$ cat src/rtl/cam_capture_pkg.sv
// Shared definitions for the camera capture front end: FSM encoding,
// default geometry and a counter-width helper.
package cam_capture_pkg;

    typedef enum logic [1:0] {
        S_WAIT_VS = 2'd0,
        S_SKIP    = 2'd1,
        S_ARMED   = 2'd2,
        S_ACTIVE  = 2'd3
    } cap_state_t;

    localparam int DEF_H_RES = 640;
    localparam int DEF_V_RES = 480;

    // Bits needed to hold the values 0..n (at least one bit).
    function automatic int cnt_w(input int n);
        return (n < 1) ? 1 : $clog2(n + 1);
    endfunction

endpackage

$ cat src/rtl/cam_capture_edge_sync.sv
// Input register stage for the camera bus plus vsync/href edge pulses.
// vsync is normalised so that 1 always means "in vertical sync".
module cam_edge_sync #(
    parameter bit VS_ACTIVE_HIGH = 1'b1
) (
    input  logic       i_clk,
    input  logic       i_rst,
    input  logic       i_vsync,
    input  logic       i_href,
    input  logic [7:0] i_data,
    output logic       o_vs_q,
    output logic       o_href_q,
    output logic [7:0] o_data_q,
    output logic       o_vs_rise,
    output logic       o_vs_fall,
    output logic       o_href_fall
);

    logic       r_vs_q, r_vs_qq;
    logic       r_href_q, r_href_qq;
    logic [7:0] r_data_q;
    logic       w_vs_norm;

    assign w_vs_norm = VS_ACTIVE_HIGH ? i_vsync : ~i_vsync;

    always_ff @(posedge i_clk or posedge i_rst) begin
        if (i_rst) begin
            r_vs_q    <= 1'b0;
            r_vs_qq   <= 1'b0;
            r_href_q  <= 1'b0;
            r_href_qq <= 1'b0;
            r_data_q  <= '0;
        end else begin
            r_vs_q    <= w_vs_norm;
            r_vs_qq   <= r_vs_q;
            r_href_q  <= i_href;
            r_href_qq <= r_href_q;
            r_data_q  <= i_data;
        end
    end

    assign o_vs_q      = r_vs_q;
    assign o_href_q    = r_href_q;
    assign o_data_q    = r_data_q;
    assign o_vs_rise   = r_vs_q & ~r_vs_qq;
    assign o_vs_fall   = ~r_vs_q & r_vs_qq;
    assign o_href_fall = ~r_href_q & r_href_qq;

endmodule

$ cat src/rtl/cam_capture.sv
// Camera Y8 capture: frame skip after reset/enable, crop to H_RES x V_RES,
// frame-aligned vs_n/de/data output with sticky geometry flags and frame count.
module cam_capture
    import cam_capture_pkg::*;
#(
    parameter int H_RES          = DEF_H_RES,
    parameter int V_RES          = DEF_V_RES,
    parameter int SKIP_FRAMES    = 2,
    parameter bit VS_ACTIVE_HIGH = 1'b1
) (
    input  logic        iclk,
    input  logic        irst,
    input  logic        ienable,
    input  logic        ivsync,
    input  logic        ihref,
    input  logic [7:0]  idata,
    output logic        ovs_n,
    output logic        ode,
    output logic [7:0]  odata,
    output logic        oframe_start,
    output logic        oline_err,
    output logic        oframe_err,
    output logic [15:0] oframe_cnt
);

    localparam int PXW = cnt_w(H_RES);
    localparam int LNW = cnt_w(V_RES);
    localparam int SKW = cnt_w(SKIP_FRAMES);
    localparam logic [PXW-1:0] PX_MAX = PXW'(H_RES);
    localparam logic [LNW-1:0] LN_MAX = LNW'(V_RES);
    localparam logic [SKW-1:0] SKIP_N = SKW'(SKIP_FRAMES);

    logic       w_vs_q, w_href_q, w_vs_rise, w_vs_fall, w_href_fall;
    logic [7:0] w_data_q;

    cam_edge_sync #(.VS_ACTIVE_HIGH(VS_ACTIVE_HIGH)) u_edge (
        .i_clk      (iclk),
        .i_rst      (irst),
        .i_vsync    (ivsync),
        .i_href     (ihref),
        .i_data     (idata),
        .o_vs_q     (w_vs_q),
        .o_href_q   (w_href_q),
        .o_data_q   (w_data_q),
        .o_vs_rise  (w_vs_rise),
        .o_vs_fall  (w_vs_fall),
        .o_href_fall(w_href_fall)
    );

    cap_state_t     r_state, w_state_nxt;
    logic           r_en_q;
    logic [SKW-1:0] r_skip_cnt;
    logic [PXW-1:0] r_px;
    logic           r_px_ovf;
    logic [LNW-1:0] r_ln;
    logic           r_ovs_n, r_ode, r_frame_start, r_line_err, r_frame_err;
    logic [7:0]     r_odata;
    logic [15:0]    r_frame_cnt;

    logic           w_en_rise, w_active, w_start, w_frame_end, w_skip_inc;
    logic           w_line_end, w_line_bad, w_ode;
    logic [LNW-1:0] w_ln_inc, w_ln_final;

    assign w_en_rise = ienable & ~r_en_q;
    assign w_active  = (r_state == S_ACTIVE);

    // A vsync rise during href closes the line in that same cycle, pixel included.
    assign w_line_end = w_active & (w_href_fall | (w_vs_rise & w_href_q));
    assign w_line_bad = r_px_ovf | (w_href_fall ? (r_px != PX_MAX) : (r_px != PX_MAX - 1'b1));
    assign w_ln_inc   = (r_ln == LN_MAX) ? r_ln : r_ln + 1'b1;
    assign w_ln_final = w_line_end ? w_ln_inc : r_ln;
    assign w_ode      = w_active & w_href_q & (r_px < PX_MAX) & (r_ln < LN_MAX);

    always_comb begin
        w_state_nxt = r_state;
        w_start     = 1'b0;
        w_frame_end = 1'b0;
        w_skip_inc  = 1'b0;
        case (r_state)
            S_WAIT_VS: if (w_vs_q) w_state_nxt = (r_skip_cnt < SKIP_N) ? S_SKIP : S_ARMED;
            S_SKIP: begin
                if (w_vs_rise) begin
                    w_skip_inc = 1'b1;
                    if (r_skip_cnt == SKIP_N - 1'b1) w_state_nxt = S_ARMED;
                end
            end
            S_ARMED: begin
                if (w_vs_fall && ienable) begin
                    w_state_nxt = S_ACTIVE;
                    w_start     = 1'b1;
                end
            end
            S_ACTIVE: begin
                if (w_vs_rise) begin
                    w_state_nxt = S_ARMED;
                    w_frame_end = 1'b1;
                end
            end
            default: w_state_nxt = S_WAIT_VS;
        endcase
        // Re-enabling restarts sync and the skip sequence from scratch.
        if (w_en_rise) begin
            w_state_nxt = S_WAIT_VS;
            w_start     = 1'b0;
            w_skip_inc  = 1'b0;
        end
    end

    always_ff @(posedge iclk or posedge irst) begin
        if (irst) begin
            r_state       <= S_WAIT_VS;
            r_en_q        <= 1'b0;
            r_skip_cnt    <= '0;
            r_px          <= '0;
            r_px_ovf      <= 1'b0;
            r_ln          <= '0;
            r_ovs_n       <= 1'b1;
            r_ode         <= 1'b0;
            r_odata       <= '0;
            r_frame_start <= 1'b0;
            r_line_err    <= 1'b0;
            r_frame_err   <= 1'b0;
            r_frame_cnt   <= '0;
        end else begin
            r_state <= w_state_nxt;
            r_en_q  <= ienable;

            if (w_en_rise)       r_skip_cnt <= '0;
            else if (w_skip_inc) r_skip_cnt <= r_skip_cnt + 1'b1;

            // Overflow bit lets a long line be told apart from an exact one.
            if (w_href_q) begin
                if (r_px == PX_MAX) r_px_ovf <= 1'b1;
                else                r_px     <= r_px + 1'b1;
            end else begin
                r_px     <= '0;
                r_px_ovf <= 1'b0;
            end

            if (w_start)         r_ln <= '0;
            else if (w_line_end) r_ln <= w_ln_inc;

            r_ode         <= w_ode;
            r_odata       <= w_ode ? w_data_q : 8'h00;
            r_ovs_n       <= (r_state == S_ARMED || r_state == S_ACTIVE) ? ~w_vs_q : 1'b1;
            r_frame_start <= w_start;

            if (w_line_end && w_line_bad) r_line_err <= 1'b1;
            if (w_frame_end) begin
                r_frame_cnt <= r_frame_cnt + 16'd1;
                if (w_ln_final < LN_MAX) r_frame_err <= 1'b1;
            end
        end
    end

    assign ovs_n        = r_ovs_n;
    assign ode          = r_ode;
    assign odata        = r_odata;
    assign oframe_start = r_frame_start;
    assign oline_err    = r_line_err;
    assign oframe_err   = r_frame_err;
    assign oframe_cnt   = r_frame_cnt;

endmodule

$ cat config.mk
export PLATFORM = asap7
export DESIGN_NAME = cam_capture
export DESIGN_NICKNAME = d
export VERILOG_FILES = /design/src/rtl/cam_capture_pkg.sv /design/src/rtl/cam_capture_edge_sync.sv /design/src/rtl/cam_capture.sv
export SDC_FILE = /design/constraint.sdc
export NUM_CORES = 1
export LEC_CHECK = 0
export BUFFER_PORTS_ARGS = -buffer_cell BUFx2_ASAP7_75t_R
export CELL_PAD_IN_SITES_DETAIL_PLACEMENT = 1
export CELL_PAD_IN_SITES_GLOBAL_PLACEMENT = 1
export CORE_MARGIN = 2
export CORE_UTILIZATION = 40
export CORNER = TC
export CTS_CLUSTER_SIZE = 25
export DETAILED_ROUTE_END_ITERATION = 8
export PLACE_DENSITY = 0.75
export SLEW_MARGIN = 10
export SYNTH_ARGS = -nofsm -noshare
export SYNTH_HDL_FRONTEND = slang
export SYNTH_HIERARCHICAL = 1
export SYNTH_MINIMUM_KEEP_SIZE = 0
export SYNTH_SLANG_ARGS = --single-unit
$ cat constraint.sdc
# times in ps, capacitances in fF
create_clock -name iclk -period 270 [get_ports iclk]
set_input_delay 13.5 -clock iclk [delete_from_list [all_inputs] [get_ports iclk]]
set_output_delay 13.5 -clock iclk [all_outputs]
set_load 2 [all_outputs]
# --- Word-level counts from Yosys, hierarchy flattened ---
# Index checks and enable logic that the tools add are counted.
classes:
  n_addsub: 4
  magnitude_cmp: 4
  eq_ne: 15
  muxes: 27
  bitwise: 15
  n_reduce_logical: 7
ops:
  columns: ["cell", "n"]
  rows:
  - ["$mux 9", 3]
  - ["$mux 10", 2]
  - ["$ne 10x10->1 const B", 2]
  - ["$lt 9x9->1 const B", 2]
  - ["$mux 2", 9]
  - ["$add 16x1->16 const B", 1]
  - ["$ne 3x3->1 const B", 4]
  - ["$mux 1", 11]
  - ["$add 10x1->10 const B", 1]
  - ["$eq 10x10->1 const B", 1]
  - ["$lt 10x10->1 const B", 1]
  - ["$add 9x1->9 const B", 1]
  - ["$and 1x1->1", 9]
  - ["$eq 9x9->1 const B", 1]
  - ["$mux 8", 1]
  - ["$pmux 2 s4", 1]
  - ["$reduce_and 5->1", 1]
  - ["$eq 2x1->1 const B", 2]
  - ["$eq 2x2->1 const B", 2]
  - ["$ne 2x2->1 const B", 2]
  - ["$not 1->1", 4]
  - ["$ne 3x2->1 const B", 1]
  - ["$add 2x1->2 const B", 1]
  - ["$logic_and 1x1->1", 2]
  - ["6 further kinds", 7]
word_totals:
  ff_bits: 66
  in_bits: 13
  word_cells: 90

# --- Longest topological paths before layout ---
# Gate-level depths: netlist of run 1.
depth:
  ltp_word: 8
  depth_mapped: 8
  ltp_nobuf: 7

# --- Hierarchy ---
# Netlist of run 1, hierarchy kept.
by_module_without_submodules:
  columns: ["mod", "instances", "cells_per_inst", "area_each_um2"]
  rows:
  - ["cam_capture", 1, 235, 36.654]
  - ["cam_edge_sync", 1, 27, 5.468]

# --- Worst setup path after synthesis of run 1 ---
# OpenSTA, ideal clock, no wires.
synth_timing:
  kind: "register -> register"
  from: "register u_edge.r_vs_q (netlist: u_edge/o_vs_q)"
  to: "register r_frame_cnt[15] (netlist: oframe_cnt[15])"
  setup_ps: 26.2
  t_arrival_ps: 282.9
  path_slack_ps: -39.1
  path_stages_with_launch: 8
  period_less_slack_ps: 309.1
  path_cell_list: "DFFASRHQNx1 -> INVx4 -> AND2x4 -> INVx1 -> OR5x1 -> OR4x1 -> OR4x1 -> XNOR2x1"
synth_via:
  elab_chain_cells: 3
synth_lines:
  columns: ["item", "line", "source"]
  rows:
  - ["start: declaration", "cam_capture_edge_sync.sv:19", "logic r_vs_q, r_vs_qq;"]
  - ["start signal: assignment", "cam_capture_edge_sync.sv:34", "r_vs_q <= w_vs_norm;"]
  - ["$and 1x1->1", "cam_capture_edge_sync.sv:45", "assign o_vs_rise = r_vs_q & ~r_vs_qq;"]
  - ["named net w_vs_rise", "cam_capture.sv:33", "logic w_vs_q, w_href_q, w_vs_rise, w_vs_fall, w_href_fall;"]
  - ["$mux 1", "cam_capture.sv:94", "if (w_vs_rise) begin"]
  - ["$mux 1", "cam_capture.sv:79", "case (r_state)"]
  - ["end signal: assignment", "cam_capture.sv:150", "r_frame_cnt <= r_frame_cnt + 16'd1;"]
  - ["end: declaration", "cam_capture.sv:58", "logic [15:0] r_frame_cnt;"]
# The timed path passes the listed nets, and every way through them passes these cells.
# A chain may end at the register's enable or synchronous reset.

# --- Worst setup path in the final report of run 1 ---
layout_timing:
  from: "register u_edge.r_vs_q (netlist: u_edge/o_vs_q)"
  to: "register r_frame_cnt[14] (netlist: oframe_cnt[14])"
# The elaborated chain is that of the path after synthesis.

==> flow_metrics.env, run 1 <==
export IMPL_grt_max_degree=33
export IMPL_syn_area_per_cell_um2=0.161
export IMPL_yosys_area_top_type="DFFASRHQNx1"
export IMPL_num_io_pins=42
export IMPL_wl_m3_um=490
export IMPL_portBuffers=41
export IMPL_overflow=0
export IMPL_fin_skew_ps=7.37
export IMPL_rows=37
export IMPL_rsz0062_at_grt="true"
export IMPL_drive_above_1_share_pct=44.2
export IMPL_hold_path_startpoint="idata[0]"
export IMPL_min_to="u_edge/o_data_q[0]"
export IMPL_crit_type="reg -> reg"
export IMPL_cts_made_buffers=9
export IMPL_startpoint_type="flop"
export IMPL_via_per_inst=5.55
export IMPL_cp_required_ps=320
export IMPL_dr_first_iter_drc_count=101
export IMPL_syn_area_um2=42.1
export IMPL_path_clk_slew_ps=39
export IMPL_setup_slack_ps=-26.8
export IMPL_path_max_fanout=4
export IMPL_peakVddDrop_mv=4.38
export IMPL_fmax_mhz=3370
export IMPL_wl_m4_um=59
export IMPL_reg2reg_from="u_edge/o_vs_q"
export IMPL_worstHoldPathCells=5
export IMPL_wl_m2_um=325
export IMPL_insertion_delay_ps=66
export IMPL_p_leak_uw=0.0444
export IMPL_end_kind="flop"
export IMPL_seq_area_frac_synth_pct=59.4
export IMPL_dp_slack_ps=-26.4
export IMPL_outcome="complete, but fails checks"
export IMPL_root_buffer="BUFx2"
export IMPL_setup_viol=10
export IMPL_nets=476
export IMPL_area_growth_pct=39.1
export IMPL_r2r_setup_slack_ps=-27
export IMPL_final_max_slew_viol_count=0
export IMPL_fp_dieW_um=14.3
export IMPL_max_slew_margin_pct=66.5
export IMPL_power_total_uw=692
export IMPL_synth_distinct_cells=26
export IMPL_period_needed_ps=297
export IMPL_dp_hpwl_um=607
export IMPL_drt_pass1_iterations=2
export IMPL_start_util_pct=41.3
export IMPL_period_share_pct=110
export IMPL_cap_violations=0
export IMPL_yosysWarnings=33
export IMPL_htreeDepth=3
export IMPL_place_gp_congestion=0.540
export IMPL_dieHeight_um=14.3
export IMPL_arrival_ps=347
export IMPL_diodes=0
export IMPL_grt_first_pass_wirelength_mm=1.50
export IMPL_finish_utilization_pct=57.5
export IMPL_wl_per_cell_um=1.70
export IMPL_hold_viol=0
export IMPL_hold_path_class="in -> reg"
export IMPL_synth_seq_cells=66
export IMPL_die_area_um2=203
export IMPL_drc=0
export IMPL_clockBufferDepth=2
export IMPL_cts_sinks=66
export IMPL_ant_nets=0
export IMPL_core_area_um2=102
export IMPL_synth_cells=262
export IMPL_yosys_area_top_type_share_pct=59.4
export IMPL_worstMarginPinSlew_ps=107
export IMPL_p_per_area_nw_per_um2=11800
export IMPL_grt_pass1_vias=3066
export IMPL_r2r_end="oframe_cnt[14]"
export IMPL_grt_total_usage_pct=5.59
export IMPL_reg2reg_depth=7
export IMPL_cts_tree="done"
export IMPL_violations="negative setup slack"
export IMPL_wl_um=920
export IMPL_ys_top_cells_by_area="DFFASRHQNx1 (59%), XNOR2x2 (7.2%), INVx1 (5.6%), OR3x1 (2.9%), AND2x2 (2.7%)"
export IMPL_num_vias=3007
stage by stage:
step	hold WS [ps]	std cells	cell area [um^2]	setup TNS, ps
floorplan	3.12	326	45.0	-155
global placement	19.0	469	52.6	-78.3
detailed placement	19.1	469	52.6	-108
CTS	7.13	537	58.0	-139
global route	5.87	542	58.6	-263
finish	10.7	542	58.6	-154
layout make-up:
cell class	count	area (um^2)
clock buffers	11	1.06
clock inverters	5	0.423
fillers	766	43.3
inverters	56	2.57
multi-input cells	136	14.5
flip-flops and latches	66	25.0
well taps	74	2.16
tie cells	66	2.89
repair buffers	128	10.0
worst max path at each step:
| stage | slack (ps) | startpoint | cells past startpoint | to |
|---|---|---|---|---|
| finish | -27 | u_edge/o_vs_q | 7 | oframe_cnt[14] |
| global route | -36 | u_edge/o_vs_q | 7 | oframe_cnt[15] |
| CTS | -25 | u_edge/o_vs_q | 7 | oframe_cnt[14] |
| detailed placement | -26 | u_edge/o_vs_q | 7 | oframe_cnt[15] |
| global placement | -22 | u_edge/o_vs_q | 7 | oframe_cnt[15] |
| floorplan | -36 | u_edge/o_vs_q | 7 | oframe_cnt[15] |
cell usage in the layout (no fill, tap or decap), types with 3 or more instances in the layout:
master,instances
AOI21x1,3
INVx1,52
OA21x2,6
BUFx2,98
OR5x1,5
TIEHIx1,66
BUFx3,37
DFFASRHQNx1,66
NOR2x1,6
INVx4,3
XNOR2x2,19
AND5x1,3
OR4x1,7
OR3x1,14
AND2x2,13
OR2x2,13
OAI21x1,4
AND4x1,3
AND3x1,13
INVx3,4
AO21x1,6
NAND2x1,11
power breakdown:
| part | internal, uW | leakage (uW) | switching, uW |
|---|---|---|---|
| combinational | 116 | 0.0324 | 111 |
| sequential | 255 | 0.0103 | 26.2 |
| clock | 73.1 | 0.00171 | 112 |
layer usage:
layer	global-route usage, %	share of wire [%]
M2	10.8	35
M3	12.2	53
M6	0	0
M5	2.50	4.9
M4	1.63	6.4
M7	0	0
synth_stat cells:
| master | number |
|---|---|
| AND2x2 | 13 |
| OR5x1 | 5 |
| AO21x1 | 6 |
| NOR2x1 | 8 |
| AO32x1 | 1 |
| OA21x2 | 6 |
| XNOR2x1 | 1 |
| TIEHIx1 | 2 |
| XOR2x2 | 2 |
| OA211x2 | 2 |
| AND4x1 | 3 |
| DFFASRHQNx1 | 66 |
| INVx1 | 54 |
| INVx3 | 1 |
| OR3x1 | 14 |
| OR4x1 | 8 |
| OAI21x1 | 4 |
| INVx4 | 1 |
| AND3x1 | 13 |
| OR2x2 | 13 |
| AND2x4 | 1 |
| NAND2x1 | 11 |
| AOI21x1 | 3 |
| BUFx2 | 2 |
| XNOR2x2 | 19 |
| AND5x1 | 3 |
critical path, stage by stage, from the launching register on:
cell and delay (ps):
DFFASRHQNx1 74, INVx4 12, AND2x4 21, INVx3 6, OR5x1 54, OR4x1 51
OR3x1 34, XNOR2x2 29
repair_timing:
action                                  CTS  global route
setup buffers                             4             6
endpoints found under the setup margin   11            20
hold endpoints to repair                 49             0
pin swaps                                 8            14
hold buffers                             48             0
resized for setup                         1             3
logic make-up after synthesis:
kind of cell	after synthesis	synth area share, %
AOI/OAI and AO/OA	22	5.47
xor gates and xnor gates	22	8.41
buffers and inverters	58	6.33
DFF	66	59.4
other	2	0.208
and+or+nand+nor	92	20.2
state kept, by name (all words and copies together), names as in the netlist, 2 cells and up:
| name | flops |
|---|---|
| u_edge/o_data_q | 8 |
| r_state | 2 |
| r_ln | 9 |
| r_px | 10 |
| r_skip_cnt | 2 |
| odata | 8 |
| oframe_cnt | 16 |
Power figures use the tool's default switching activity.
==> run 2: changes to the inputs <==
--- a/config.mk
+++ b/config.mk
@@ -14,7 +14,7 @@
 export CTS_CLUSTER_SIZE = 25
 export DETAILED_ROUTE_END_ITERATION = 8
 export PLACE_DENSITY = 0.75
-export SLEW_MARGIN = 10
+export SETUP_SLACK_MARGIN = 30.0
 export SYNTH_ARGS = -nofsm -noshare
 export SYNTH_HDL_FRONTEND = slang
 export SYNTH_HIERARCHICAL = 1
==> run 2 against run 1 <==
The flow still finishes with violations (negative setup slack); sequential share of layout area fell by 0.97 points; clock skew is 0.60 ps lower; utilization grew 1.3 points; combinational power grew 8%; sequential power about the same; first-iteration DRC count is 47% lower; final area up 2.3%; count of clock-buffer cells in the layout is 1 lower; clock power decreased by 2%; cell count up 2.0%; routed wire length increased by 1.4%; highest routed layer unchanged.
==> flow_metrics.env, run 2 (synthesized netlist as in run 1, its figures left out) <==
export IMPL_num_vias=3089
export IMPL_cts_made_buffers=9
export IMPL_portBuffers=41
export IMPL_grt_max_degree=21
export IMPL_startpoint_type="flop"
export IMPL_wl_um=933
export IMPL_num_io_pins=42
export IMPL_path_max_fanout=5
export IMPL_root_buffer="BUFx2"
export IMPL_p_leak_uw=0.0465
export IMPL_insertion_delay_ps=65
export IMPL_cts_sinks=66
export IMPL_die_area_um2=203
export IMPL_area_growth_pct=42.4
export IMPL_rows=37
export IMPL_worstMarginPinSlew_ps=104
export IMPL_core_area_um2=102
export IMPL_violations="negative setup slack"
export IMPL_fin_skew_ps=6.77
export IMPL_final_max_slew_viol_count=0
export IMPL_cts_tree="done"
export IMPL_multi_input_area_um2=14.6
export IMPL_peakVddDrop_mv=3.80
export IMPL_setup_viol=19
export IMPL_fmax_mhz=3270
export IMPL_wl_per_cell_um=1.69
export IMPL_end_kind="flop"
export IMPL_setup_slack_ps=-35.8
export IMPL_overflow=0
export IMPL_diodes=0
export IMPL_crit_type="reg -> reg"
export IMPL_final_seq_area_um2=25.0
export IMPL_nets=487
export IMPL_period_needed_ps=306
export IMPL_path_clk_slew_ps=38
export IMPL_final_cell_mix="BUFx2 (99), DFFASRHQNx1 (66), TIEHIx1 (66)"
export IMPL_via_per_inst=5.59
export IMPL_dp_hpwl_um=617
export IMPL_rsz0062_at_grt="true"
export IMPL_cp_required_ps=317
export IMPL_layout_commonest_cell="BUFx2"
export IMPL_drt_pass1_iterations=4
export IMPL_htreeDepth=3
export IMPL_grt_pass1_vias=3028
export IMPL_clockBufferDepth=2
export IMPL_drive_above_1_share_pct=45.7
export IMPL_drc=0
export IMPL_max_slew_margin_pct=67.5
export IMPL_period_share_pct=113
export IMPL_ant_nets=0
export IMPL_hold_path_class="in -> reg"
export IMPL_grt_total_usage_pct=5.51
export IMPL_start_util_pct=41.3
export IMPL_holdWs_ps=9.77
export IMPL_outcome="complete, but fails checks"
export IMPL_dp_slack_ps=-32.1
export IMPL_hold_viol=0
export IMPL_largest_register_ffs=16
export IMPL_fp_dieW_um=14.3
export IMPL_dr_first_iter_drc_count=54
export IMPL_fillers=753
export IMPL_p_per_area_nw_per_um2=11800
export IMPL_place_gp_congestion=0.531
export IMPL_dieHeight_um=14.3
export IMPL_cap_violations=0
export IMPL_arrival_ps=353
export IMPL_grt_first_pass_wirelength_mm=1.46
-- run 2: area by class of cell --
| class | instances | share of cell area [%] |
|---|---|---|
| Tie cell | 66 | 4.81 |
| Sequential cell | 66 | 41.7 |
| Tap cell | 74 | 3.60 |
| Clock inverter | 6 | 0.997 |
| Clock buffer | 10 | 1.43 |
| Multi-Input combinational cell | 136 | 24.4 |
| Timing Repair Buffer | 139 | 18.7 |
| Inverter | 56 | 4.35 |
-- run 2: report_power, final --
| group | internal, uW | switching [uW] | leakage (uW) |
|---|---|---|---|
| Clock | 62.5 | 118 | 0.00166 |
| Combinational | 128 | 116 | 0.0345 |
| Sequential | 255 | 26.1 | 0.0103 |
-- run 2: what timing repair did --
item | in CTS | in global routing
endpoints found under the hold margin | 45 | 0
cloned | 0 | 0
pin swaps | 20 | 14
endpoints found under the setup margin | 28 | 36
hold buffers | 49 | 0
resized for setup | 8 | 2
setup buffers | 12 | 6
-- run 2: path summary, 6_finish.rpt --
kind | to | startpoint | slack [ps] | cells past startpoint
worst min register to register | oline_err | oline_err | 55 | 1
max in group asynchronous | oframe_cnt[14] | irst | 180 | 7
min in group asynchronous | ovs_n | irst | 15 | 6
worst max register to register | oframe_cnt[14] | u_edge/o_vs_q | -36 | 7
worst min-delay path | u_edge/o_data_q[1] | idata[1] | 10 | 5
worst max-delay path | oframe_cnt[14] | u_edge/o_vs_q | -36 | 7
-- run 2: per-stage QoR --
step	cell area (um^2)	util (%)	total power (uW)	TNS, ps	std cells
final	60.0	58.8	706	-302	553
after global routing	60.0	58.8	733	-441	553
after CTS	59.2	58.1	696	-270	547
after detailed placement	52.7	51.7	494	-154	470
after global placement	52.7	51.7	490	-123	470
after floorplan	45.0	-	429	-156	326
-- run 2: metal layers --
metal	wire length, um	track usage, %	up-vias
M7	0	0	-
M6	0	0	0
M5	29	1.78	0
M4	63	2.39	27
M3	497	11.5	109
M2	342	11.1	1768
M1	-	-	1185
-- run 2: worst max-delay path, stage by stage, from the launching register on --
cell         delay (ps)
DFFASRHQNx1          74
INVx4                12
AND2x4               21
INVx4                 8
OR5x1                57
OR4x1                52
OR3x1                33
XNOR2x2              29
